### src/rtl/uart_tx_buffer_pkg.sv
// Shared constants for the UART transmit buffer: default depth, drain FSM states
// and the CR/LF byte values used by the optional line-ending expansion.
package uart_tx_buffer_pkg;

    localparam int UART_TX_BUF_DEPTH = 16;

    localparam logic [7:0] CR_BYTE = 8'h0D;
    localparam logic [7:0] LF_BYTE = 8'h0A;

    typedef enum logic [1:0] {
        ST_IDLE   = 2'd0,
        ST_LAUNCH = 2'd1,
        ST_SETTLE = 2'd2,
        ST_WAIT   = 2'd3
    } tx_state_e;

    function automatic logic is_lf(input logic [7:0] b);
        return b == LF_BYTE;
    endfunction

endpackage

### src/rtl/uart_tx_buffer_if.sv
// Bus bundle between the CPU store path / transmitter (master side) and the
// transmit buffer (slave side).
interface uart_tx_buffer_if #(
    parameter int PTR_W = 4
);
    logic             cpu_wr_en;
    logic [7:0]       cpu_wr_data;
    logic             full;
    logic [PTR_W:0]   level;
    logic             overflow;
    logic             ovf_clr;
    logic             tx_wr_en;
    logic [7:0]       tx_wr_data;
    logic             tx_busy;

    modport master (
        output cpu_wr_en, cpu_wr_data, ovf_clr, tx_busy,
        input  full, level, overflow, tx_wr_en, tx_wr_data
    );

    modport slave (
        input  cpu_wr_en, cpu_wr_data, ovf_clr, tx_busy,
        output full, level, overflow, tx_wr_en, tx_wr_data
    );

endinterface

### src/rtl/uart_tx_buffer_fifo.sv
// Synchronous byte FIFO: pointer-wrapped storage with occupancy counter.
// Full/empty come from the level, so wrapped pointers never need comparing.
module uart_tx_buffer_fifo #(
    parameter int DEPTH = 16,
    parameter int WIDTH = 8,
    parameter int PTR_W = $clog2(DEPTH)
) (
    input  logic             clk,
    input  logic             rst,
    input  logic             push_i,
    input  logic [WIDTH-1:0] wr_data_i,
    input  logic             pop_i,
    output logic [WIDTH-1:0] rd_data_o,
    output logic [PTR_W:0]   level_o,
    output logic             full_o,
    output logic             empty_o
);

    logic [WIDTH-1:0] mem_q [DEPTH];
    logic [PTR_W-1:0] wr_ptr_q, wr_ptr_d;
    logic [PTR_W-1:0] rd_ptr_q, rd_ptr_d;
    logic [PTR_W:0]   level_q, level_d;
    logic             push_ok;
    logic             pop_ok;

    assign full_o    = (level_q == (PTR_W+1)'(DEPTH));
    assign empty_o   = (level_q == '0);
    assign level_o   = level_q;
    assign rd_data_o = mem_q[rd_ptr_q];

    // A push while full is refused even when a pop happens in the same cycle.
    assign push_ok = push_i && !full_o;
    assign pop_ok  = pop_i && !empty_o;

    always_comb begin
        wr_ptr_d = wr_ptr_q;
        rd_ptr_d = rd_ptr_q;
        level_d  = level_q;
        if (push_ok) wr_ptr_d = wr_ptr_q + 1'b1;
        if (pop_ok)  rd_ptr_d = rd_ptr_q + 1'b1;
        case ({push_ok, pop_ok})
            2'b10:   level_d = level_q + 1'b1;
            2'b01:   level_d = level_q - 1'b1;
            default: level_d = level_q;
        endcase
    end

    always_ff @(posedge clk or posedge rst) begin
        if (rst) begin
            wr_ptr_q <= '0;
            rd_ptr_q <= '0;
            level_q  <= '0;
        end else begin
            wr_ptr_q <= wr_ptr_d;
            rd_ptr_q <= rd_ptr_d;
            level_q  <= level_d;
        end
    end

    always_ff @(posedge clk) begin
        if (push_ok) mem_q[wr_ptr_q] <= wr_data_i;
    end

endmodule

### src/rtl/uart_tx_buffer.sv
// UART transmit buffer: FIFO between CPU stores and the serial transmitter, with
// a drain FSM pacing on tx_busy. Define UART_TX_CRLF_EN to expand LF into CR,LF.
//
// state  | meaning
// IDLE   | waiting for data and an idle transmitter
// LAUNCH | tx_wr_en pulse is on the bus
// SETTLE | transmitter is raising busy
// WAIT   | waiting for transmitter busy to drop
module uart_tx_buffer
    import uart_tx_buffer_pkg::*;
#(
    parameter int DEPTH = UART_TX_BUF_DEPTH,
    parameter int PTR_W = $clog2(DEPTH)
) (
    input  logic              clk,
    input  logic              rst,
    uart_tx_buffer_if.slave   bus
);

    tx_state_e      state_q, state_d;
    logic           tx_wr_en_q, tx_wr_en_d;
    logic [7:0]     tx_wr_data_q, tx_wr_data_d;
    logic           overflow_q, overflow_d;
    logic           pop;
    logic [7:0]     head;
    logic [PTR_W:0] level;
    logic           full;
    logic           empty;
`ifdef UART_TX_CRLF_EN
    logic           cr_sent_q, cr_sent_d;
`endif

    uart_tx_buffer_fifo #(
        .DEPTH (DEPTH),
        .WIDTH (8),
        .PTR_W (PTR_W)
    ) u_fifo (
        .clk       (clk),
        .rst       (rst),
        .push_i    (bus.cpu_wr_en),
        .wr_data_i (bus.cpu_wr_data),
        .pop_i     (pop),
        .rd_data_o (head),
        .level_o   (level),
        .full_o    (full),
        .empty_o   (empty)
    );

    assign bus.full       = full;
    assign bus.level      = level;
    assign bus.overflow   = overflow_q;
    assign bus.tx_wr_en   = tx_wr_en_q;
    assign bus.tx_wr_data = tx_wr_data_q;

    always_comb begin
        state_d      = state_q;
        tx_wr_en_d   = 1'b0;
        tx_wr_data_d = tx_wr_data_q;
        pop          = 1'b0;
`ifdef UART_TX_CRLF_EN
        cr_sent_d    = cr_sent_q;
`endif
        case (state_q)
            ST_IDLE: begin
                if (!empty && !bus.tx_busy) begin
                    tx_wr_en_d = 1'b1;
                    state_d    = ST_LAUNCH;
`ifdef UART_TX_CRLF_EN
                    // LF stays at the head until its CR has gone out.
                    if (is_lf(head) && !cr_sent_q) begin
                        tx_wr_data_d = CR_BYTE;
                        cr_sent_d    = 1'b1;
                    end else begin
                        tx_wr_data_d = head;
                        pop          = 1'b1;
                        if (is_lf(head)) cr_sent_d = 1'b0;
                    end
`else
                    tx_wr_data_d = head;
                    pop          = 1'b1;
`endif
                end
            end
            ST_LAUNCH: state_d = ST_SETTLE;
            ST_SETTLE: state_d = ST_WAIT;
            ST_WAIT: begin
                if (!bus.tx_busy) state_d = ST_IDLE;
            end
            default: state_d = ST_IDLE;
        endcase
    end

    // A dropped push wins over a clear in the same cycle.
    always_comb begin
        overflow_d = overflow_q;
        if (bus.cpu_wr_en && full) overflow_d = 1'b1;
        else if (bus.ovf_clr)      overflow_d = 1'b0;
    end

    always_ff @(posedge clk or posedge rst) begin
        if (rst) begin
            state_q      <= ST_IDLE;
            tx_wr_en_q   <= 1'b0;
            tx_wr_data_q <= 8'h00;
            overflow_q   <= 1'b0;
`ifdef UART_TX_CRLF_EN
            cr_sent_q    <= 1'b0;
`endif
        end else begin
            state_q      <= state_d;
            tx_wr_en_q   <= tx_wr_en_d;
            tx_wr_data_q <= tx_wr_data_d;
            overflow_q   <= overflow_d;
`ifdef UART_TX_CRLF_EN
            cr_sent_q    <= cr_sent_d;
`endif
        end
    end

endmodule

### src/flat_wrapper.sv
// flat-port wrapper written by rule: the top's interface ports become plain ports
module uart_tx_buffer_flat import uart_tx_buffer_pkg::*;
#(
    parameter int DEPTH = UART_TX_BUF_DEPTH,
    parameter int PTR_W = $clog2(DEPTH)
)
  (clk, rst, bus_cpu_wr_en, bus_cpu_wr_data, bus_ovf_clr, bus_tx_busy, bus_full, bus_level, bus_overflow, bus_tx_wr_en, bus_tx_wr_data);
  uart_tx_buffer_if #(.PTR_W(PTR_W)) bus_i ();
  input  logic clk;
  input  logic rst;
  input wire logic [$bits(bus_i.cpu_wr_en)-1:0] bus_cpu_wr_en;
  input wire logic [$bits(bus_i.cpu_wr_data)-1:0] bus_cpu_wr_data;
  input wire logic [$bits(bus_i.ovf_clr)-1:0] bus_ovf_clr;
  input wire logic [$bits(bus_i.tx_busy)-1:0] bus_tx_busy;
  output wire logic [$bits(bus_i.full)-1:0] bus_full;
  output wire logic [$bits(bus_i.level)-1:0] bus_level;
  output wire logic [$bits(bus_i.overflow)-1:0] bus_overflow;
  output wire logic [$bits(bus_i.tx_wr_en)-1:0] bus_tx_wr_en;
  output wire logic [$bits(bus_i.tx_wr_data)-1:0] bus_tx_wr_data;
  assign bus_i.cpu_wr_en = bus_cpu_wr_en;
  assign bus_i.cpu_wr_data = bus_cpu_wr_data;
  assign bus_i.ovf_clr = bus_ovf_clr;
  assign bus_i.tx_busy = bus_tx_busy;
  assign bus_full = bus_i.full;
  assign bus_level = bus_i.level;
  assign bus_overflow = bus_i.overflow;
  assign bus_tx_wr_en = bus_i.tx_wr_en;
  assign bus_tx_wr_data = bus_i.tx_wr_data;
  uart_tx_buffer #(.DEPTH(DEPTH), .PTR_W(PTR_W)) u_core (.clk(clk), .rst(rst), .bus(bus_i));
endmodule
### config.mk
export PLATFORM = asap7
export DESIGN_NAME = uart_tx_buffer_flat
export DESIGN_NICKNAME = d
export VERILOG_FILES = /design/src/rtl/uart_tx_buffer_pkg.sv /design/src/rtl/uart_tx_buffer_if.sv /design/src/rtl/uart_tx_buffer_fifo.sv /design/src/rtl/uart_tx_buffer.sv /design/src/flat_wrapper.sv
export SDC_FILE = /design/constraint.sdc
export NUM_CORES = 1
export LEC_CHECK = 0
export ABC_AREA = 1
export ABC_CLOCK_PERIOD_IN_PS = 270
export BUFFER_PORTS_ARGS = -buffer_cell BUFx2_ASAP7_75t_R
export CORE_MARGIN = 3
export CORE_UTILIZATION = 48
export CORNER = BC
export CTS_CLUSTER_DIAMETER = 10
export DETAILED_ROUTE_END_ITERATION = 10
export PLACE_DENSITY = 0.76
export SLEW_MARGIN = 20
export SYNTH_ARGS = -nofsm -noshare
export SYNTH_HDL_FRONTEND = slang
export SYNTH_SLANG_ARGS = --single-unit
### constraint.sdc
# times in ps, capacitances in fF
create_clock -name clk -period 270 [get_ports clk]
set_clock_uncertainty 5 [all_clocks]
set_input_delay 40.5 -clock clk [delete_from_list [all_inputs] [get_ports clk]]
set_output_delay 40.5 -clock clk [all_outputs]
set_load 2 [all_outputs]
### asap7_excerpts/config.mk
# Excerpt of asap7/config.mk
# A value set with ?= is a default, which the design's own settings replace.
export DONT_USE_CELLS          = *x1p*_ASAP7* *xp*_ASAP7*
export DONT_USE_CELLS          += SDF* ICG*
export MIN_ROUTING_LAYER       ?= M2
export MIN_CLK_ROUTING_LAYER   ?= M4
export MAX_ROUTING_LAYER       ?= M7
### asap7_excerpts/tech.lef
# Excerpt of asap7/lef/asap7_tech_1x_201209.lef
LAYER M1
  TYPE ROUTING ;
  DIRECTION VERTICAL ;
  PITCH 0.036 ;
  WIDTH 0.018 ;
END M1
LAYER M2
  TYPE ROUTING ;
  DIRECTION HORIZONTAL ;
  WIDTH 0.018 ;
  PITCH 0.045 0.036 ;
END M2
LAYER M3
  TYPE ROUTING ;
  DIRECTION VERTICAL ;
  PITCH 0.036 ;
  WIDTH 0.018 ;
END M3
LAYER M4
  TYPE ROUTING ;
  DIRECTION HORIZONTAL ;
  PITCH 0.048 ;
  WIDTH 0.024 ;
END M4
LAYER M5
  TYPE ROUTING ;
  DIRECTION VERTICAL ;
  PITCH 0.048 ;
  WIDTH 0.024 ;
END M5
LAYER M6
  TYPE ROUTING ;
  DIRECTION HORIZONTAL ;
  PITCH 0.064 ;
  WIDTH 0.032 ;
END M6
LAYER M7
  TYPE ROUTING ;
  DIRECTION VERTICAL ;
  PITCH 0.064 ;
  WIDTH 0.032 ;
  TYPE ROUTING ;
  DIRECTION VERTICAL ;
END M7
# Excerpt of asap7/lef/asap7sc7p5t_28_R_1x_220121a.lef
SITE asap7sc7p5t
  CLASS CORE ;
  SIZE 0.054 BY 0.270 ;
END asap7sc7p5t
### asap7_excerpts/setRC.tcl
# Excerpt of asap7/setRC.tcl
# Resistance in kohm and capacitance in fF, per um of wire. Final timing uses extracted values instead.
set_layer_rc -layer M2 -resistance 4.62311E-02 -capacitance 1.84542E-01
set_layer_rc -layer M3 -resistance 3.63251E-02 -capacitance 1.53955E-01
set_layer_rc -layer M4 -resistance 2.03083E-02 -capacitance 1.89434E-01
set_layer_rc -layer M5 -resistance 1.93005E-02 -capacitance 1.71593E-01
set_layer_rc -layer M6 -resistance 1.18619E-02 -capacitance 1.76146E-01
set_layer_rc -layer M7 -resistance 1.25311E-02 -capacitance 1.47030E-01
set_wire_rc -signal -resistance 3.23151E-02 -capacitance 1.73323E-01
set_wire_rc -clock -resistance 5.13971E-02 -capacitance 1.44549E-01
### asap7_excerpts/cells.lib
/* An excerpt, not the whole library; the values are those that the flow read. Cells: for some kinds
   of gate, the type with the most instances after synthesis of the first run. Some cells of the
   worst setup path after synthesis of the first run are included. Some of that path's arcs have
   their delay table, with only the index points near the path's slews and loads. Of an arc's
   conditions, only those that set its delay on the path are kept. All files have the units and
   conditions of the first. Everything else is left out. */
/* asap7/lib/NLDM/asap7sc7p5t_AO_RVT_FF_nldm_211120.lib.gz */
library (asap7sc7p5t_AO_RVT_FF_nldm_211120) {
  delay_model : table_lookup;
  capacitive_load_unit (1,ff);
  leakage_power_unit : "1pW";
  time_unit : "1ps";
  voltage_unit : "1V";
  input_threshold_pct_fall : 50;
  input_threshold_pct_rise : 50;
  nom_temperature : 0;
  nom_voltage : 0.77;
  output_threshold_pct_fall : 50;
  output_threshold_pct_rise : 50;
  slew_lower_threshold_pct_fall : 10;
  slew_lower_threshold_pct_rise : 10;
  slew_upper_threshold_pct_fall : 90;
  slew_upper_threshold_pct_rise : 90;
  operating_conditions (PVT_0P77V_0C) {
    process : 1;
    temperature : 0;
    voltage : 0.77;
  }
  cell (AOI21x1_ASAP7_75t_R) {
    area : 0.11664;
    leakage_power () {
      value : 80.7926;
    }
    pin (Y) {
      direction : output;
      function : "(!A1 * !B) + (!A2 * !B)";
      max_capacitance : 23.04;
    }
    pin (A1) {
      direction : input;
      capacitance : 1.23979;
    }
    pin (A2) {
      direction : input;
      capacitance : 1.08977;
    }
    pin (B) {
      direction : input;
      capacitance : 1.24162;
    }
  }
}
/* asap7/lib/NLDM/asap7sc7p5t_INVBUF_RVT_FF_nldm_220122.lib.gz */
library (asap7sc7p5t_INVBUF_RVT_FF_nldm_211120) {
  lu_table_template (delay_template_7x7_x1) {
    variable_1 : input_net_transition;
    variable_2 : total_output_net_capacitance;
  }
  cell (INVx1_ASAP7_75t_R) {
    area : 0.04374;
    leakage_power () {
      value : 32.6162;
    }
    pin (Y) {
      direction : output;
      function : "!A";
      max_capacitance : 46.08;
      timing () {
        related_pin : "A";
        timing_sense : negative_unate;
        timing_type : combinational;
        cell_rise (delay_template_7x7_x1) {
          index_1 ("10, 20, 40");
          index_2 ("0.72, 1.44, 2.88, 5.76, 11.52");
          values ( \
            "6.61307, 8.77241, 12.5882, 20.1878, 35.2695", \
            "8.68634, 11.5546, 16.0743, 23.6779, 38.7117", \
            "11.5826, 15.3862, 21.4407, 30.6086, 45.8807" \
          );
        }
      }
    }
    pin (A) {
      direction : input;
      capacitance : 0.683716;
    }
  }
}
/* asap7/lib/NLDM/asap7sc7p5t_OA_RVT_FF_nldm_211120.lib.gz */
library (asap7sc7p5t_OA_RVT_FF_nldm_211120) {
  lu_table_template (delay_template_7x7_x1) {
    variable_1 : input_net_transition;
    variable_2 : total_output_net_capacitance;
  }
  cell (OAI21x1_ASAP7_75t_R) {
    area : 0.11664;
    pin (Y) {
      direction : output;
      function : "(!A1 * !A2) + (!B)";
      max_capacitance : 46.08;
      timing () {
        related_pin : "B";
        timing_sense : negative_unate;
        timing_type : combinational;
        when : "(!A1 * A2)";
        cell_fall (delay_template_7x7_x1) {
          index_1 ("5, 10, 20");
          index_2 ("0.72, 1.44");
          values ( \
            "6.41503, 7.94793", \
            "7.78411, 9.36725", \
            "9.66994, 11.7389" \
          );
        }
      }
    }
    pin (A1) {
      direction : input;
      capacitance : 1.23921;
    }
    pin (A2) {
      direction : input;
      capacitance : 1.07892;
    }
    pin (B) {
      direction : input;
      capacitance : 1.37889;
    }
  }
}
/* asap7/lib/NLDM/asap7sc7p5t_SIMPLE_RVT_FF_nldm_211120.lib.gz */
library (asap7sc7p5t_SIMPLE_RVT_FF_nldm_250407) {
  lu_table_template (delay_template_7x7) {
    variable_1 : input_net_transition;
    variable_2 : total_output_net_capacitance;
  }
  cell (FAx1_ASAP7_75t_R) {
    area : 0.20412;
    pin (CON) {
      direction : output;
      function : "(!A * !B) + (!A * !CI) + (!B * !CI)";
      max_capacitance : 46.08;
      timing () {
        related_pin : "CI";
        timing_sense : negative_unate;
        timing_type : combinational;
        when : "(A * !B)";
        cell_fall (delay_template_7x7) {
          index_1 ("10, 20, 40, 80");
          index_2 ("0.72, 1.44, 2.88");
          values ( \
            "12.4386, 15.5025, 21.48", \
            "15.3452, 18.5059, 24.4997", \
            "19.2568, 23.4233, 30.4684", \
            "24.2047, 29.6151, 38.8998" \
          );
        }
      }
    }
    pin (SN) {
      direction : output;
      function : "(A * B * !CI) + (A * !B * CI) + (!A * B * CI) + (!A * !B * !CI)";
      max_capacitance : 46.08;
    }
    pin (A) {
      direction : input;
      capacitance : 2.04328;
    }
    pin (B) {
      direction : input;
      capacitance : 2.24198;
    }
    pin (CI) {
      direction : input;
      capacitance : 1.65129;
    }
  }
  cell (NAND2x1_ASAP7_75t_R) {
    area : 0.08748;
    cell_leakage_power : 73.0228;
    leakage_power () {
      value : 73.0228;
    }
    pin (Y) {
      direction : output;
      function : "(!A) + (!B)";
      max_capacitance : 46.08;
    }
    pin (A) {
      direction : input;
      capacitance : 1.07898;
    }
    pin (B) {
      direction : input;
      capacitance : 1.08055;
    }
  }
  cell (NAND2x2_ASAP7_75t_R) {
    area : 0.1458;
    pin (Y) {
      direction : output;
      function : "(!A) + (!B)";
      max_capacitance : 92.16;
      timing () {
        related_pin : "B";
        timing_sense : negative_unate;
        timing_type : combinational;
        cell_rise (delay_template_7x7) {
          index_1 ("20, 40, 80");
          index_2 ("2.88, 5.76, 11.52");
          values ( \
            "12.9648, 17.418, 25.23", \
            "17.103, 22.9483, 32.1045", \
            "23.1983, 30.8732, 42.9056" \
          );
        }
      }
    }
    pin (A) {
      direction : input;
      capacitance : 2.09909;
    }
    pin (B) {
      direction : input;
      capacitance : 2.22176;
    }
  }
  cell (NOR2x1_ASAP7_75t_R) {
    area : 0.08748;
    cell_leakage_power : 45.8729;
    leakage_power () {
      value : 45.8729;
    }
    pin (Y) {
      direction : output;
      function : "(!A * !B)";
      max_capacitance : 46.08;
    }
    pin (A) {
      direction : input;
      capacitance : 1.08944;
    }
    pin (B) {
      direction : input;
      capacitance : 1.10419;
    }
  }
  cell (NOR2x2_ASAP7_75t_R) {
    area : 0.1458;
    pin (Y) {
      direction : output;
      function : "(!A * !B)";
      max_capacitance : 92.16;
      timing () {
        related_pin : "A";
        timing_sense : negative_unate;
        timing_type : combinational;
        cell_fall (delay_template_7x7) {
          index_1 ("10, 20, 40");
          index_2 ("1.44, 2.88, 5.76");
          values ( \
            "8.44666, 10.2645, 13.7471", \
            "10.7156, 13.02, 16.8879", \
            "13.7775, 16.8085, 21.8272" \
          );
        }
      }
    }
    pin (A) {
      direction : input;
      capacitance : 2.10831;
    }
    pin (B) {
      direction : input;
      capacitance : 2.22658;
    }
  }
  cell (XOR2x2_ASAP7_75t_R) {
    area : 0.16038;
    pin (Y) {
      direction : output;
      function : "(A * !B) + (!A * B)";
      max_capacitance : 92.16;
      timing () {
        related_pin : "A";
        timing_sense : non_unate;
        timing_type : combinational;
        cell_rise (delay_template_7x7) {
          index_1 ("10, 20");
          index_2 ("1.44, 2.88");
          values ( \
            "24.9618, 27.5928", \
            "27.5547, 30.1879" \
          );
        }
      }
    }
    pin (A) {
      direction : input;
      capacitance : 0.995826;
    }
    pin (B) {
      direction : input;
      capacitance : 1.08174;
    }
  }
}
/* asap7/lib/NLDM/asap7sc7p5t_SEQ_RVT_FF_nldm_220123.lib */
library (asap7sc7p5t_SEQ_RVT_FF_nldm_220123) {
  lu_table_template (delay_template_7x7) {
    variable_1 : input_net_transition;
    variable_2 : total_output_net_capacitance;
  }
  cell (DFFASRHQNx1_ASAP7_75t_R) {
    area : 0.37908;
    pin (QN) {
      direction : output;
      function : "IQN";
      max_capacitance : 46.08;
      timing () {
        related_pin : "CLK";
        timing_sense : non_unate;
        timing_type : rising_edge;
        cell_fall (delay_template_7x7) {
          index_1 ("5, 10, 20");
          index_2 ("2.88, 5.76");
          values ( \
            "46.7566, 56.3899", \
            "48.2945, 57.9249", \
            "51.0991, 60.73" \
          );
        }
      }
    }
    pin (CLK) {
      direction : input;
      capacitance : 0.503152;
    }
    pin (D) {
      direction : input;
      capacitance : 0.623429;
    }
    pin (RESETN) {
      direction : input;
      capacitance : 0.802909;
    }
    pin (SETN) {
      direction : input;
      capacitance : 1.16446;
    }
    ff (IQN,IQNN) {
      clear : "!SETN";
      clocked_on : "CLK";
      next_state : "!D";
      preset : "!RESETN";
    }
  }
  cell (DFFHQNx1_ASAP7_75t_R) {
    area : 0.2916;
    leakage_power () {
      value : 150.698;
    }
    pin (QN) {
      direction : output;
      function : "IQN";
      max_capacitance : 46.08;
    }
    pin (CLK) {
      direction : input;
      capacitance : 0.52201;
    }
    pin (D) {
      direction : input;
      capacitance : 0.62135;
    }
    ff (IQN,IQNN) {
      clocked_on : "CLK";
      next_state : "!D";
    }
  }
}
Word level (Yosys, flattened, before mapping)
Memories as Yosys holds them, arrays and structs flattened. A register that Yosys moved wholly into a read port is not among the register bits.
Cells that the tools add are included.
{"block": "op_classes", "n_eq_ne": 8, "add_sub_neg": 4, "muxes": 10, "reduce_logical": 13}
{"cell": "$pmux W5 S2", "n": 1}
{"cell": "$add A4 B1 Y4 const B", "n": 2}
{"cell": "$pmux W2 S4", "n": 1}
{"cell": "$eq A2 B2 Y1 const B", "n": 3}
{"cell": "$mux W1", "n": 6}
{"cell": "$add A5 B1 Y5 const B", "n": 1}
{"cell": "$eq A5 B5 Y1 const B", "n": 1}
{"cell": "$logic_not A5 Y1", "n": 1}
{"cell": "$sub A5 B1 Y5 const B", "n": 1}
{"cell": "$eq A2 B1 Y1 const B", "n": 2}
{"cell": "$logic_and A1 B1 Y1", "n": 4}
{"cell": "$mux W2", "n": 2}
{"cell": "$reduce_and A2 Y1", "n": 2}
{"cell": "$reduce_bool A2 Y1", "n": 2}
{"cell": "$logic_not A1 Y1", "n": 3}
{"cell": "$logic_not A2 Y1", "n": 1}
{"cell": "$ne A2 B1 Y1 const B", "n": 1}
{"cell": "$ne A2 B2 Y1 const B", "n": 1}
{"block": "totals", "elab_cells": 42, "ramBits": 128, "memories": 1, "ff_bits": 17}
{"name": "u_core.u_fifo.mem_q", "depth": 16, "word_bits": 8, "read_ports": 1, "rd_clocked_by_memory_dff": 1, "write_ports": 1, "line": "uart_tx_buffer_fifo.sv:19", "rtl": "logic [WIDTH-1:0] mem_q [DEPTH];"}

Longest topological paths before layout
Gate-level depths: netlist of the first run.
{"block": "depth", "word_depth": 8, "ltp_mapped": 13, "mapped_depth_nobuf": 13}

Hierarchy
Synthesis of the first run repeated with hierarchy kept, for this count alone.
{"block": "unflattened", "hier_cells": 800, "area_unflattened_um2": 112.266}
{"module": "uart_tx_buffer_fifo", "cells_per_inst": 740, "instances": 1, "area_each_um2": 102.541}
{"module": "uart_tx_buffer", "cells_per_inst": 60, "instances": 1, "area_each_um2": 9.725}

Worst setup path after synthesis of the first run
No wires, ideal clock.
{"block": "synth_timing", "path_type": "register -> register", "start": "register u_core.u_fifo.level_q[3] (netlist: u_core.u_fifo.level_o[3])", "end": "register u_core.u_fifo.level_q[3] (netlist: u_core.u_fifo.level_o[3])", "path_buffers": 0, "path_slack_ps": -2.4, "stages_incl_launch_ff": 13, "setup_ps": 14.7, "arrival_time_ps": 252.7, "path_cell_list": "DFFASRHQNx1 -> NAND2x2 -> NOR2x2 -> AOI21x1 -> NAND2x1 -> INVx1 -> FAx1 -> INVx1 -> FAx1 -> INVx1 -> OAI21x1 -> NAND2x1 -> XOR2x2"}
{"block": "synth_between", "elab_chain_len": 8}
{"item": "start: declaration", "line": "uart_tx_buffer_fifo.sv:22", "rtl": "logic [PTR_W:0] level_q, level_d;"}
{"item": "start signal: assignment", "line": "uart_tx_buffer_fifo.sv:56", "rtl": "level_q <= level_d;"}
{"item": "$logic_not A5 Y1", "line": "uart_tx_buffer_fifo.sv:27", "rtl": "assign empty_o = (level_q == '0);"}
{"item": "$logic_not A1 Y1", "line": "uart_tx_buffer_fifo.sv:33, uart_tx_buffer.sv:65"}
{"item": "$logic_and A1 B1 Y1", "line": "uart_tx_buffer.sv:65", "rtl": "if (!empty && !bus.tx_busy) begin"}
{"item": "$mux W1", "line": "uart_tx_buffer.sv:65"}
{"item": "$mux W1", "line": "uart_tx_buffer.sv:63", "rtl": "case (state_q)"}
{"item": "$logic_and A1 B1 Y1", "line": "uart_tx_buffer_fifo.sv:33", "rtl": "assign pop_ok = pop_i && !empty_o;"}
{"item": "$eq A2 B1 Y1 / $eq A2 B2 Y1 (equally long branches)", "line": "uart_tx_buffer_fifo.sv:41", "rtl": "case ({push_ok, pop_ok})"}
{"item": "$pmux W5 S2 / $reduce_bool A2 Y1 (equally long branches)"}
Several ways; a longest one is shown, not always the timed one.
A chain may end at the register's enable or synchronous reset.

Final worst setup path of the first run
{"block": "layout_timing", "start": "register u_core.u_fifo.level_q[1] (netlist: u_core.u_fifo.level_o[1])", "end": "register u_core.u_fifo.level_q[3] (netlist: u_core.u_fifo.level_o[3])"}
Same word-level chain as after synthesis.

The excerpt's cells in the synthesized netlist of the first run
{"lib_cell": "INVx1", "n": 134, "total_area_um2": 5.861}
{"lib_cell": "DFFHQNx1", "n": 128, "total_area_um2": 37.325}
{"lib_cell": "NOR2x1", "n": 112, "total_area_um2": 9.798}
{"lib_cell": "AOI21x1", "n": 91, "total_area_um2": 10.614}
{"lib_cell": "NAND2x1", "n": 64, "total_area_um2": 5.599}
{"lib_cell": "OAI21x1", "n": 47, "total_area_um2": 5.482}
{"lib_cell": "DFFASRHQNx1", "n": 25, "total_area_um2": 9.477}
{"lib_cell": "XOR2x2", "n": 9, "total_area_um2": 1.443}
{"lib_cell": "FAx1", "n": 2, "total_area_um2": 0.408}
{"lib_cell": "NOR2x2", "n": 2, "total_area_um2": 0.292}
{"lib_cell": "NAND2x2", "n": 1, "total_area_um2": 0.146}
{"lib_cell": "other types (21)", "n": 245, "total_area_um2": 27.892}
{"lib_cell": "all cells", "n": 860, "total_area_um2": 114.336}

Worst setup path after synthesis of the first run, arc by arc
No wires, ideal clock.
{"block": "synth_launch", "path_type": "register -> register", "launch_clock_arrival_ps": 0.0}
{"lib_cell": "DFFASRHQNx1", "arc": "CLK to QN", "edge_in_out": "rise to fall", "in_slew_ps": 0.0, "fanout": 4, "load_cap_fF": 4.56, "arc_delay_ps": 50.8}
{"lib_cell": "NAND2x2", "arc": "B to Y", "edge_in_out": "fall to rise", "in_slew_ps": 34.8, "fanout": 2, "load_cap_fF": 3.14, "arc_delay_ps": 16.5}
{"lib_cell": "NOR2x2", "arc": "A to Y", "edge_in_out": "rise to fall", "in_slew_ps": 19.3, "fanout": 5, "load_cap_fF": 4.17, "arc_delay_ps": 14.6}
{"lib_cell": "AOI21x1", "arc": "A2 to Y", "edge_in_out": "fall to rise", "in_slew_ps": 17.1, "fanout": 6, "load_cap_fF": 6.59, "arc_delay_ps": 25.5}
{"lib_cell": "NAND2x1", "arc": "A to Y", "edge_in_out": "rise to fall", "in_slew_ps": 44.3, "fanout": 2, "load_cap_fF": 1.77, "arc_delay_ps": 12.6}
{"lib_cell": "INVx1", "arc": "A to Y", "edge_in_out": "fall to rise", "in_slew_ps": 15.6, "fanout": 2, "load_cap_fF": 3.89, "arc_delay_ps": 17.2}
{"lib_cell": "FAx1", "arc": "CI to CON", "edge_in_out": "rise to fall", "in_slew_ps": 26.0, "fanout": 1, "load_cap_fF": 0.68, "arc_delay_ps": 16.3}
{"lib_cell": "INVx1", "arc": "A to Y", "edge_in_out": "fall to rise", "in_slew_ps": 23.1, "fanout": 3, "load_cap_fF": 3.35, "arc_delay_ps": 18.2}
{"lib_cell": "FAx1", "arc": "CI to CON", "edge_in_out": "rise to fall", "in_slew_ps": 24.6, "fanout": 2, "load_cap_fF": 2.06, "arc_delay_ps": 22.3}
{"lib_cell": "INVx1", "arc": "A to Y", "edge_in_out": "fall to rise", "in_slew_ps": 32.8, "fanout": 1, "load_cap_fF": 1.38, "arc_delay_ps": 13.7}
{"lib_cell": "OAI21x1", "arc": "B to Y", "edge_in_out": "rise to fall", "in_slew_ps": 16.6, "fanout": 1, "load_cap_fF": 1.05, "arc_delay_ps": 9.9}
{"lib_cell": "NAND2x1", "arc": "A to Y", "edge_in_out": "fall to rise", "in_slew_ps": 13.5, "fanout": 1, "load_cap_fF": 0.92, "arc_delay_ps": 11.0}
{"lib_cell": "XOR2x2", "arc": "A to Y", "edge_in_out": "rise to rise", "in_slew_ps": 12.2, "fanout": 1, "load_cap_fF": 0.62, "arc_delay_ps": 24.0}
{"block": "synth_capture", "arrival_time_ps": 252.7, "required_ps": 250.3, "path_slack_ps": -2.4}

==> results of run 1 <==
## repair_timing
| action | 4_1_cts | 5_1_grt |
|---|---|---|
| hold endpoints to repair | 40 | 0 |
| hold buffers | 12 | 0 |
| endpoints found under the setup margin | 0 | 1 |
| setup buffers | 0 | 4 |
## layout by cell type, fill, tap and decap left out, types with 6 or more instances in the layout
cell and n:
AND2x2 6, AO21x1 77, AO21x2 16, AOI21x1 91, AOI22x1 17, BUFx10 16
BUFx2 41, BUFx3 22, DFFASRHQNx1 25, DFFHQNx1 128, INVx1 133, NAND2x1 64
NAND3x1 11, NAND3x2 14, NOR2x1 112, OA21x2 39, OAI21x1 47, TIEHIx1 25
XOR2x2 9
## worst max path at each step
stage	start	to	slack [ps]	cells past startpoint
floorplan	u_core.u_fifo.level_o[3]$_DFFE_PP0P_	u_core.u_fifo.level_o[3]$_DFFE_PP0P_	3	12
global placement	u_core.u_fifo.level_o[0]$_DFFE_PP0P_	u_core.u_fifo.level_o[3]$_DFFE_PP0P_	13	13
detailed placement	u_core.u_fifo.level_o[2]$_DFFE_PP0P_	u_core.u_fifo.level_o[3]$_DFFE_PP0P_	9	12
CTS	u_core.u_fifo.level_o[2]$_DFFE_PP0P_	u_core.u_fifo.level_o[3]$_DFFE_PP0P_	7	12
global route	u_core.u_fifo.level_o[1]$_DFFE_PP0P_	u_core.u_fifo.level_o[3]$_DFFE_PP0P_	-4	13
finish	u_core.u_fifo.level_o[1]$_DFFE_PP0P_	u_core.u_fifo.level_o[3]$_DFFE_PP0P_	7	13
## cell families after synthesis
logic type	Yosys count	synth area share, %
DFF	153	40.9
other	1	0.0383
buffers and inverters	187	9.83
adders and majority gates	2	0.357
AOI/OAI and AO/OA	289	27.3
xor gates and xnor gates	11	1.57
and+or+nand+nor	217	20.0
## sequential cells by signal (all words and copies together) (netlist names)
name	flops
u_core.u_fifo.mem_q	128
u_core.bus.tx_wr_en	1
u_core.u_fifo.level_o	5
u_core.u_fifo.wr_ptr_q	4
u_core.state_q	2
u_core.bus.tx_wr_data	8
u_core.u_fifo.rd_ptr_q	4
u_core.bus.overflow	1
## per-stage QoR
stage / hold WS [ps] / util [%] / worst slack (ps)
6_report: 3.53 / 53.6 / 7.36
5_1_grt: 0.996 / 53.6 / -3.86
4_1_cts: 1.46 / 53.5 / 7.02
3_5_place_dp: 39.1 / 50.6 / 8.62
3_3_place_gp: 39.2 / 50.6 / 13.1
2_1_floorplan: 38.2 / - / 2.85
## layer usage
layer	track usage [%]	vias up
M6	0	0
M7	0	-
M5	1.12	0
M3	11.1	261
M2	13.7	3924
M4	1.53	36
M1	-	2812
## power groups by stage
stage	registers (µW)	clock network [µW]	logic, µW
6_report	1790	924	2260
5_1_grt	1810	955	2370
3_5_place_dp	1820	0	2250
2_1_floorplan	1790	0	2040
4_1_cts	1790	925	2260
3_3_place_gp	1820	0	2230
## worst reg2reg max path: stages, from the launching register on
cell and delay (ps):
DFFASRHQNx1 45, NAND2x1 20, INVx1 10, NAND2x1 14, OAI21x1 11, NAND2x1 16, INVx2 9, FAx1 16
INVx1 19, FAx1 30, INVx1 14, OAI21x1 8, NAND2x1 8, XOR2x2 24
## final cells by class
| class | instances | area share, % |
|---|---|---|
| Clock buffer | 25 | 4.29 |
| Clock inverter | 6 | 0.432 |
| Inverter | 136 | 4.83 |
| Multi-Input combinational cell | 519 | 45.1 |
| Sequential cell | 153 | 37.5 |
| Tap cell | 112 | 2.62 |
| Tie cell | 25 | 0.877 |
| Timing Repair Buffer | 66 | 4.35 |
==> results.cfg, run 1 <==
[detailed_routing]
routed_wl_um = 2130
wl_m3_um = 1030
drt_iter0_drc = 160
firstDrtPassIters = 3
drc = 0
wl_m2_um = 910
ant_nets = 0
maxUsedRoutingLayer = M5
viasPerCell = 6.75
vias = 7033
wl_per_cell_um = 2.04
dr_wl_m4_um = 156

[placement]
placed_cell_area_um2 = 118
dp_hpwl_um = 1520
io_buffers = 28
placed_cells = 995
gp_congestion = 0.540

[critical_path]
reg2reg_from = u_core.u_fifo.level_o[1]$_DFFE_PP0P_
cp_num_buf_inv = 4
start_kind = flop
end_kind = flop
path_max_fanout = 3
critPathSlowestCell = DFFASRHQNx1
crit_family = simple AND/OR/NAND/NOR gates
crit_path_cell_trace = NAND2x1, INVx1, NAND2x1, OAI21x1, NAND2x1, INVx2, FAx1, INVx1, FAx1, INVx1, OAI21x1, NAND2x1, XOR2x2
worstPathArrival_ps = 306
rr_worst_depth = 13
crit_top_cell = NAND2x1
required_ps = 314
rrSetupSlack_ps = 7
crit_type = flop to flop
r2r_end = u_core.u_fifo.level_o[3]$_DFFE_PP0P_
slowest_delay_ps = 45

[synth]
synth_top_area_share_pct = 32.6
yosysTopAreaCell = DFFHQNx1
syn_area_per_cell_um2 = 0.133
synth_flop_cell = DFFHQNx1
synth.distinct_cells = 32
synth_seq_area_share_pct = 40.9
synth_cells = 860
yosys-top-cells-area = DFFHQNx1 33%, AOI21x1 9.3%, NOR2x1 8.6%
yosys-top-cells-count = 134 x INVx1, 128 x DFFHQNx1, 112 x NOR2x1, 91 x AOI21x1, 77 x AO21x1
ys_ff_latch = 153
async_reset_ff_share_pct = 16.3
syn_area_um2 = 114
yosysMostFrequentCell = INVx1
yosysWarningCount = 1

[clock_tree]
clk_latency_ps = 65
numCtsBuffers = 17
ctsHtreeMaxLevel = 4
postCtsResizedCells = 0
clk_path_buf_depth = 2
ctsRootBufferMaster = BUFx4
clk_pin_slew_worst_paths_ps = 13
cts_tree = built
clock-sinks = 153

[flow_run]
cap_viol_max_count = 0

[global_route]
grt_pass1_vias = 6335
grt_max_degree = 67
grt_first_pass_wirelength_um = 3330
grt_overflow_total = 0
track_usage_pct = 5.67

[sta]
tns_ps = 0
slew_headroom_pct = 35.9
final.period_utilization_pct = 97.3
tightest_slew_ps = 205
max_freq_mhz = 3810
slew_viol_final = 0
rsz0062_at_grt = true
layout_min_cycle_time_ps = 263
final-hold-violation-count = 0
setup_viol_count_final = 0

[power]
power.total_uw = 4970
power_density_mw_per_mm2 = 39900
pwr-share-seq_pct = 36.0
max-vdd-ir-drop_uv = 13000
p_int_uw = 3050
clockPowerShare_pct = 18.6
p_leak_uw = 0.0674
switching_share_pct = 38.8
switching_power_uw = 1930
pwr-share-comb_pct = 45.4

[final_layout]
final_area_um2 = 125
final_cells = 1042
area_growth_pct = 9.10
seq_area_um2 = 46.8
multi_input_area_um2 = 56.2
drive_above_1_share_pct = 20.5
nNetsFinal = 933
n_antenna_cell = 0
fill_cells = 1186

[floorplanning]
rows = 56
fp.dieArea_um2 = 459
die_w_um = 21.4
initial_core_util_pct = 49.1
core_area_um2 = 233
ios = 29
die_h_um = 21.4

[hold_path]
holdPathEnd = u_core.u_fifo.mem_q[12][7]$_DFFE_PP_
min_from = bus_cpu_wr_data[7]
holdCritPathClass = input pin to flop
hold_depth = 3

[outcome]
status = finished, final reports clean
No activity file was read; power rests on OpenSTA's default activity.
==> run 2, diff against run 1 <==
Settings changed: REMOVE_ABC_BUFFERS from default to 1.
==> results.cfg, run 2 (synthesized netlist as in run 1, its figures left out) <==
[outcome]
status = finished, final reports clean

[sta]
setup_slack_ps = 10.5
slew_viol_final = 0
worst_hold_slack_ps = 4.20
tightest_slew_ps = 176
setup_viol_count_final = 0
max_freq_mhz = 3850
rsz0062_at_grt = false
final.period_utilization_pct = 96.1
slew_headroom_pct = 44.9
final-hold-violation-count = 0
layout_min_cycle_time_ps = 259

[final_layout]
final_area_um2 = 124
fill_cells = 1149
top_register = u_core.u_fifo.mem_q
drive_above_1_share_pct = 20.6
nNetsFinal = 933
final_common_cell = INVx1
layout_common_cells = 133 x INVx1, 128 x DFFHQNx1, 112 x NOR2x1, 91 x AOI21x1, 77 x AO21x1
n_antenna_cell = 0
largest_register_ffs = 128
area_growth_pct = 8.72

[clock_tree]
ctsRootBufferMaster = BUFx4
clk_pin_slew_worst_paths_ps = 14
ctsHtreeMaxLevel = 4
numCtsBuffers = 17
clock-sinks = 153
cts_tree = built
clk_latency_ps = 64
clk_path_buf_depth = 2

[global_route]
grt_max_degree = 67
use_m4_pct = 1.57
grt.busiest_layer = M2
grtUsagem2_pct = 13.8
grt_pass1_vias = 6316
grt_overflow_total = 0
grt_first_pass_wirelength_um = 3370
track_usage_pct = 5.74
m3_usage_pct = 11.3

[power]
p_leak_uw = 0.0667
pwr-share-comb_pct = 46.1
switching_share_pct = 39.8
clockPowerShare_pct = 17.2
power_density_mw_per_mm2 = 39400
p_int_uw = 2940
switching_power_uw = 1950
pwr-share-seq_pct = 36.7
max-vdd-ir-drop_uv = 11900
power.total_uw = 4890

[detailed_routing]
wl_per_cell_um = 2.03
dr_wl_m4_um = 179
wl_m3_um = 1040
vias = 7132
firstDrtPassIters = 4
drc = 0
routed_wl_um = 2120
viasPerCell = 6.84
ant_nets = 0
drt_iter0_drc = 173
wl_m2_um = 872

[placement]
io_buffers = 28
placed_cell_area_um2 = 118
post-place-ws_ps = 5.46
gp_congestion = 0.532
dp_hpwl_um = 1420

[hold_path]
holdCritPathClass = input pin to flop
holdPathEnd = u_core.u_fifo.mem_q[8][1]$_DFFE_PP_
min_from = bus_cpu_wr_data[1]
hold_depth = 3

[floorplanning]
ios = 29
die_h_um = 21.4
core_area_um2 = 233
fp.dieArea_um2 = 459
rows = 56
initial_core_util_pct = 49.1
die_w_um = 21.4

[critical_path]
reg2reg_from = u_core.u_fifo.level_o[1]$_DFFE_PP0P_
crit_type = flop to flop
crit_path_cell_trace = NAND2x1, BUFx3, NOR2x2, AOI21x1, NAND2x1, INVx2, FAx1, INVx1, FAx1, INVx1, OAI21x1, NAND2x1, XOR2x2
critPathSlowestCell = DFFASRHQNx1
r2r_end = u_core.u_fifo.level_o[3]$_DFFE_PP0P_
end_kind = flop
rrSetupSlack_ps = 11
required_ps = 317
crit_top_cell = NAND2x1
path_max_fanout = 5
slowest_delay_ps = 45
crit_family = buffers and inverters
rr_worst_depth = 13
cp_num_buf_inv = 4
worstPathArrival_ps = 306
start_kind = flop

[flow_run]
cap_viol_max_count = 0
## run 2: worst max path at each step
stage	to	from	depth (start not counted)
floorplan	u_core.bus.tx_wr_data[6]$_DFFE_PP0P_	u_core.u_fifo.rd_ptr_q[0]$_DFFE_PP0P_	6
global placement	u_core.u_fifo.level_o[3]$_DFFE_PP0P_	u_core.u_fifo.level_o[0]$_DFFE_PP0P_	13
detailed placement	u_core.u_fifo.level_o[3]$_DFFE_PP0P_	bus_tx_busy	13
CTS	u_core.u_fifo.level_o[3]$_DFFE_PP0P_	u_core.u_fifo.level_o[0]$_DFFE_PP0P_	13
global route	u_core.u_fifo.level_o[3]$_DFFE_PP0P_	u_core.u_fifo.level_o[1]$_DFFE_PP0P_	13
finish	u_core.u_fifo.level_o[3]$_DFFE_PP0P_	u_core.u_fifo.level_o[1]$_DFFE_PP0P_	13
## run 2: metrics by stage
stage | TNS (ps) | std cells | util [%]
after CTS | 0 | 1039 | 53.3
after global routing | 0 | 1043 | 53.4
final | 0 | 1043 | 53.4
after detailed placement | 0 | 994 | 50.5
after global placement | 0 | 994 | 50.5
after floorplan | -9496 | 833 | -
## run 2: cell type report
class	count	area (µm²)	area share [%]
Multi-Input combinational cell	519	56.2	45.2
Sequential cell	153	46.8	37.6
Inverter	136	6.02	4.84
Timing Repair Buffer	66	5.39	4.34
Clock buffer	21	4.27	3.44
Tap cell	112	3.27	2.63
Clock inverter	11	1.21	0.973
Tie cell	25	1.09	0.880
## run 2: routing by layer
layer	vias up	share of wire, %
M1	2812	-
M2	3967	41
M3	326	49
M4	27	8.4
M5	0	1.4
M6	0	0
M7	-	0
## run 2: power by group through the flow
| stage | clock, µW | combinational [µW] | sequential, µW |
|---|---|---|---|
| 6_report | 840 | 2260 | 1800 |
| 5_1_grt | 871 | 2370 | 1810 |
| 4_1_cts | 843 | 2260 | 1800 |
| 3_5_place_dp | 0 | 2240 | 1820 |
| 3_3_place_gp | 0 | 2230 | 1820 |
| 2_1_floorplan | 0 | 1860 | 1910 |
## run 2: repair_timing
item | CTS | global route
setup endpoints to repair | 0 | 1
hold endpoints to repair | 40 | 4
gates resized for setup | 0 | 1
hold buffers | 13 | 1
setup buffers | 0 | 3
## run 2: worst min-delay path: stages
cell,delay [ps]
BUFx2,10
BUFx2,17
OA21x2,17
==> run 3, diff against run 2 <==
Settings changed: BUFFER_PORTS_ARGS -buffer_cell BUFx2_ASAP7_75t_R to -buffer_cell BUFx4_ASAP7_75t_R, CORE_UTILIZATION 48 to 30, PLACE_DENSITY 0.76 to 0.55.
==> results.cfg, run 3 (synthesized netlist as in run 1, its figures left out) <==
[critical_path]
rr_worst_depth = 13
crit_type = flop to flop
crit_path_cell_trace = NAND2x1, INVx1, NAND2x1, OAI21x1, NAND2x1, INVx2, FAx1, INVx1, FAx1, INVx1, OAI21x1, NAND2x1, XOR2x2
critPathSlowestCell = DFFASRHQNx1
crit_top_cell = NAND2x1
worstPathArrival_ps = 304
rrSetupSlack_ps = 10
start_kind = flop
required_ps = 314
slowest_delay_ps = 44
reg2reg_from = u_core.u_fifo.level_o[0]$_DFFE_PP0P_
end_kind = flop
path_max_fanout = 2
r2r_end = u_core.u_fifo.level_o[3]$_DFFE_PP0P_

[final_layout]
nNetsFinal = 934
area_growth_pct = 10.4
largest_register_ffs = 128
drive_above_1_share_pct = 20.7
layout_common_cells = 133 x INVx1, 128 x DFFHQNx1, 112 x NOR2x1, 91 x AOI21x1, 77 x AO21x1
final_common_cell = INVx1
top_register = u_core.u_fifo.mem_q
fill_cells = 1779
final_cells = 1074
n_antenna_cell = 0

[floorplanning]
die_h_um = 25.5
die_w_um = 25.5
initial_core_util_pct = 30.6
core_area_um2 = 374
fp.dieArea_um2 = 651
rows = 71
ios = 29

[sta]
setup_viol_count_final = 0
slew_headroom_pct = 44.1
slew_viol_final = 0
setup_slack_ps = 10.0
final.period_utilization_pct = 96.3
tightest_slew_ps = 179
max_freq_mhz = 3850
final-hold-violation-count = 0
layout_min_cycle_time_ps = 260

[flow_run]
cap_viol_max_count = 0

[detailed_routing]
routed_wl_um = 2350
firstDrtPassIters = 4
viasPerCell = 6.64
wl_per_cell_um = 2.19
wl_m3_um = 1110
drc = 0
ant_nets = 0
wl_m2_um = 1080
drt_iter0_drc = 114
dr_wl_m4_um = 136
vias = 7135

[clock_tree]
clock-sinks = 153
ctsRootBufferMaster = BUFx4
clk_latency_ps = 67
clk_path_buf_depth = 2
ctsHtreeMaxLevel = 4
cts_tree = built
numCtsBuffers = 17
clk_pin_slew_worst_paths_ps = 13

[placement]
placed_cells = 1027
post-place-ws_ps = 2.04
gp_congestion = 0.538
dp_hpwl_um = 1540
io_buffers = 28

[power]
power_density_mw_per_mm2 = 39200
max-vdd-ir-drop_uv = 9710
p_leak_uw = 0.0679

[hold_path]
holdPathEnd = u_core.state_q[0]$_DFFE_PP0P_
holdCritPathClass = input pin to flop
min_from = bus_tx_busy
hold_depth = 4

[outcome]
status = finished, final reports clean

[global_route]
grt_overflow_total = 0
grt.busiest_layer = M2
grt_pass1_vias = 6188
track_usage_pct = 4.41
grtUsagem2_pct = 10.7
m3_usage_pct = 8.48
grt_max_degree = 44
use_m4_pct = 1.29
grt_first_pass_wirelength_um = 3550
==> run 3: changes by cell type in the layout (fill, tap and decap cells not counted), sizes merged <==
cell / previous run / this run
INV: 146 / 144
BUF: 87 / 90
==> run 3: routing by layer <==
metal / part of all wire (%) / vias to the layer above
M4: 5.8 / 32
M5: 1.4 / 0
M1: - / 2816
M2: 46 / 4051
M6: 0 / 0
M7: 0 / -
M3: 47 / 236
==> run 3: layout make-up <==
cell class | count | area (µm²) | share of cell area, %
multi-input combinational | 519 | 56.2 | 44.5
sequential | 153 | 46.8 | 37.1
timing repair buffer | 67 | 6.27 | 4.97
inverter | 136 | 6.02 | 4.77
clock buffer | 23 | 4.53 | 3.59
tap | 142 | 4.14 | 3.28
clock inverter | 9 | 1.15 | 0.912
tie | 25 | 1.09 | 0.866
==> run 3: what timing repair did <==
item	4_1_cts	5_1_grt
setup endpoints to repair	1	1
hold buffers	12	0
setup buffers	1	2
gates resized for setup	0	1
hold endpoints to repair	40	0
pin swaps	0	2
==> run 3: critical path, delay by kind of cell, from the launching register on <==
| kind | cells | cell delay, ps |
|---|---|---|
| AO/OA/AOI/OAI | 2 | 19 |
| XOR/XNOR | 1 | 24 |
| adder cells (fa/ha/maj) | 2 | 42 |
| buffers and inverters | 4 | 51 |
| flip-flops | 1 | 44 |
| AND/OR/NAND/NOR | 4 | 56 |
==> run 3: metrics by stage <==
step	cell area [µm²]	utilization [%]	total power [µW]	hold WS [ps]	setup TNS, ps
2_1_floorplan	110	-	3770	38.2	-9496
3_3_place_gp	119	32.0	4110	39.4	0
3_5_place_dp	119	32.0	4110	39.4	0
4_1_cts	126	33.7	4980	1.48	0
5_1_grt	126	33.8	5140	0.0984	-0.285
6_report	126	33.8	4960	3.86	0
==> run 3: worst max-delay path by stage <==
stage | start | end | slack [ps] | cells after the start
6_report | u_core.u_fifo.level_o[0]$_DFFE_PP0P_ | u_core.u_fifo.level_o[3]$_DFFE_PP0P_ | 10 | 13
5_1_grt | u_core.u_fifo.level_o[3]$_DFFE_PP0P_ | u_core.u_fifo.level_o[3]$_DFFE_PP0P_ | -0.3 | 12
4_1_cts | u_core.u_fifo.level_o[3]$_DFFE_PP0P_ | u_core.u_fifo.level_o[3]$_DFFE_PP0P_ | 2 | 12
3_5_place_dp | u_core.u_fifo.level_o[3]$_DFFE_PP0P_ | u_core.u_fifo.level_o[3]$_DFFE_PP0P_ | 2 | 12
3_3_place_gp | u_core.u_fifo.level_o[3]$_DFFE_PP0P_ | u_core.u_fifo.level_o[3]$_DFFE_PP0P_ | 3 | 12
2_1_floorplan | u_core.u_fifo.rd_ptr_q[0]$_DFFE_PP0P_ | u_core.bus.tx_wr_data[6]$_DFFE_PP0P_ | -289 | 6
==> run 3: power by group <==
part	total, µW	internal (µW)	switching (µW)
sequential	1790	1580	212
clock	871	494	377
combinational	2290	919	1370
total	4960	3000	1960
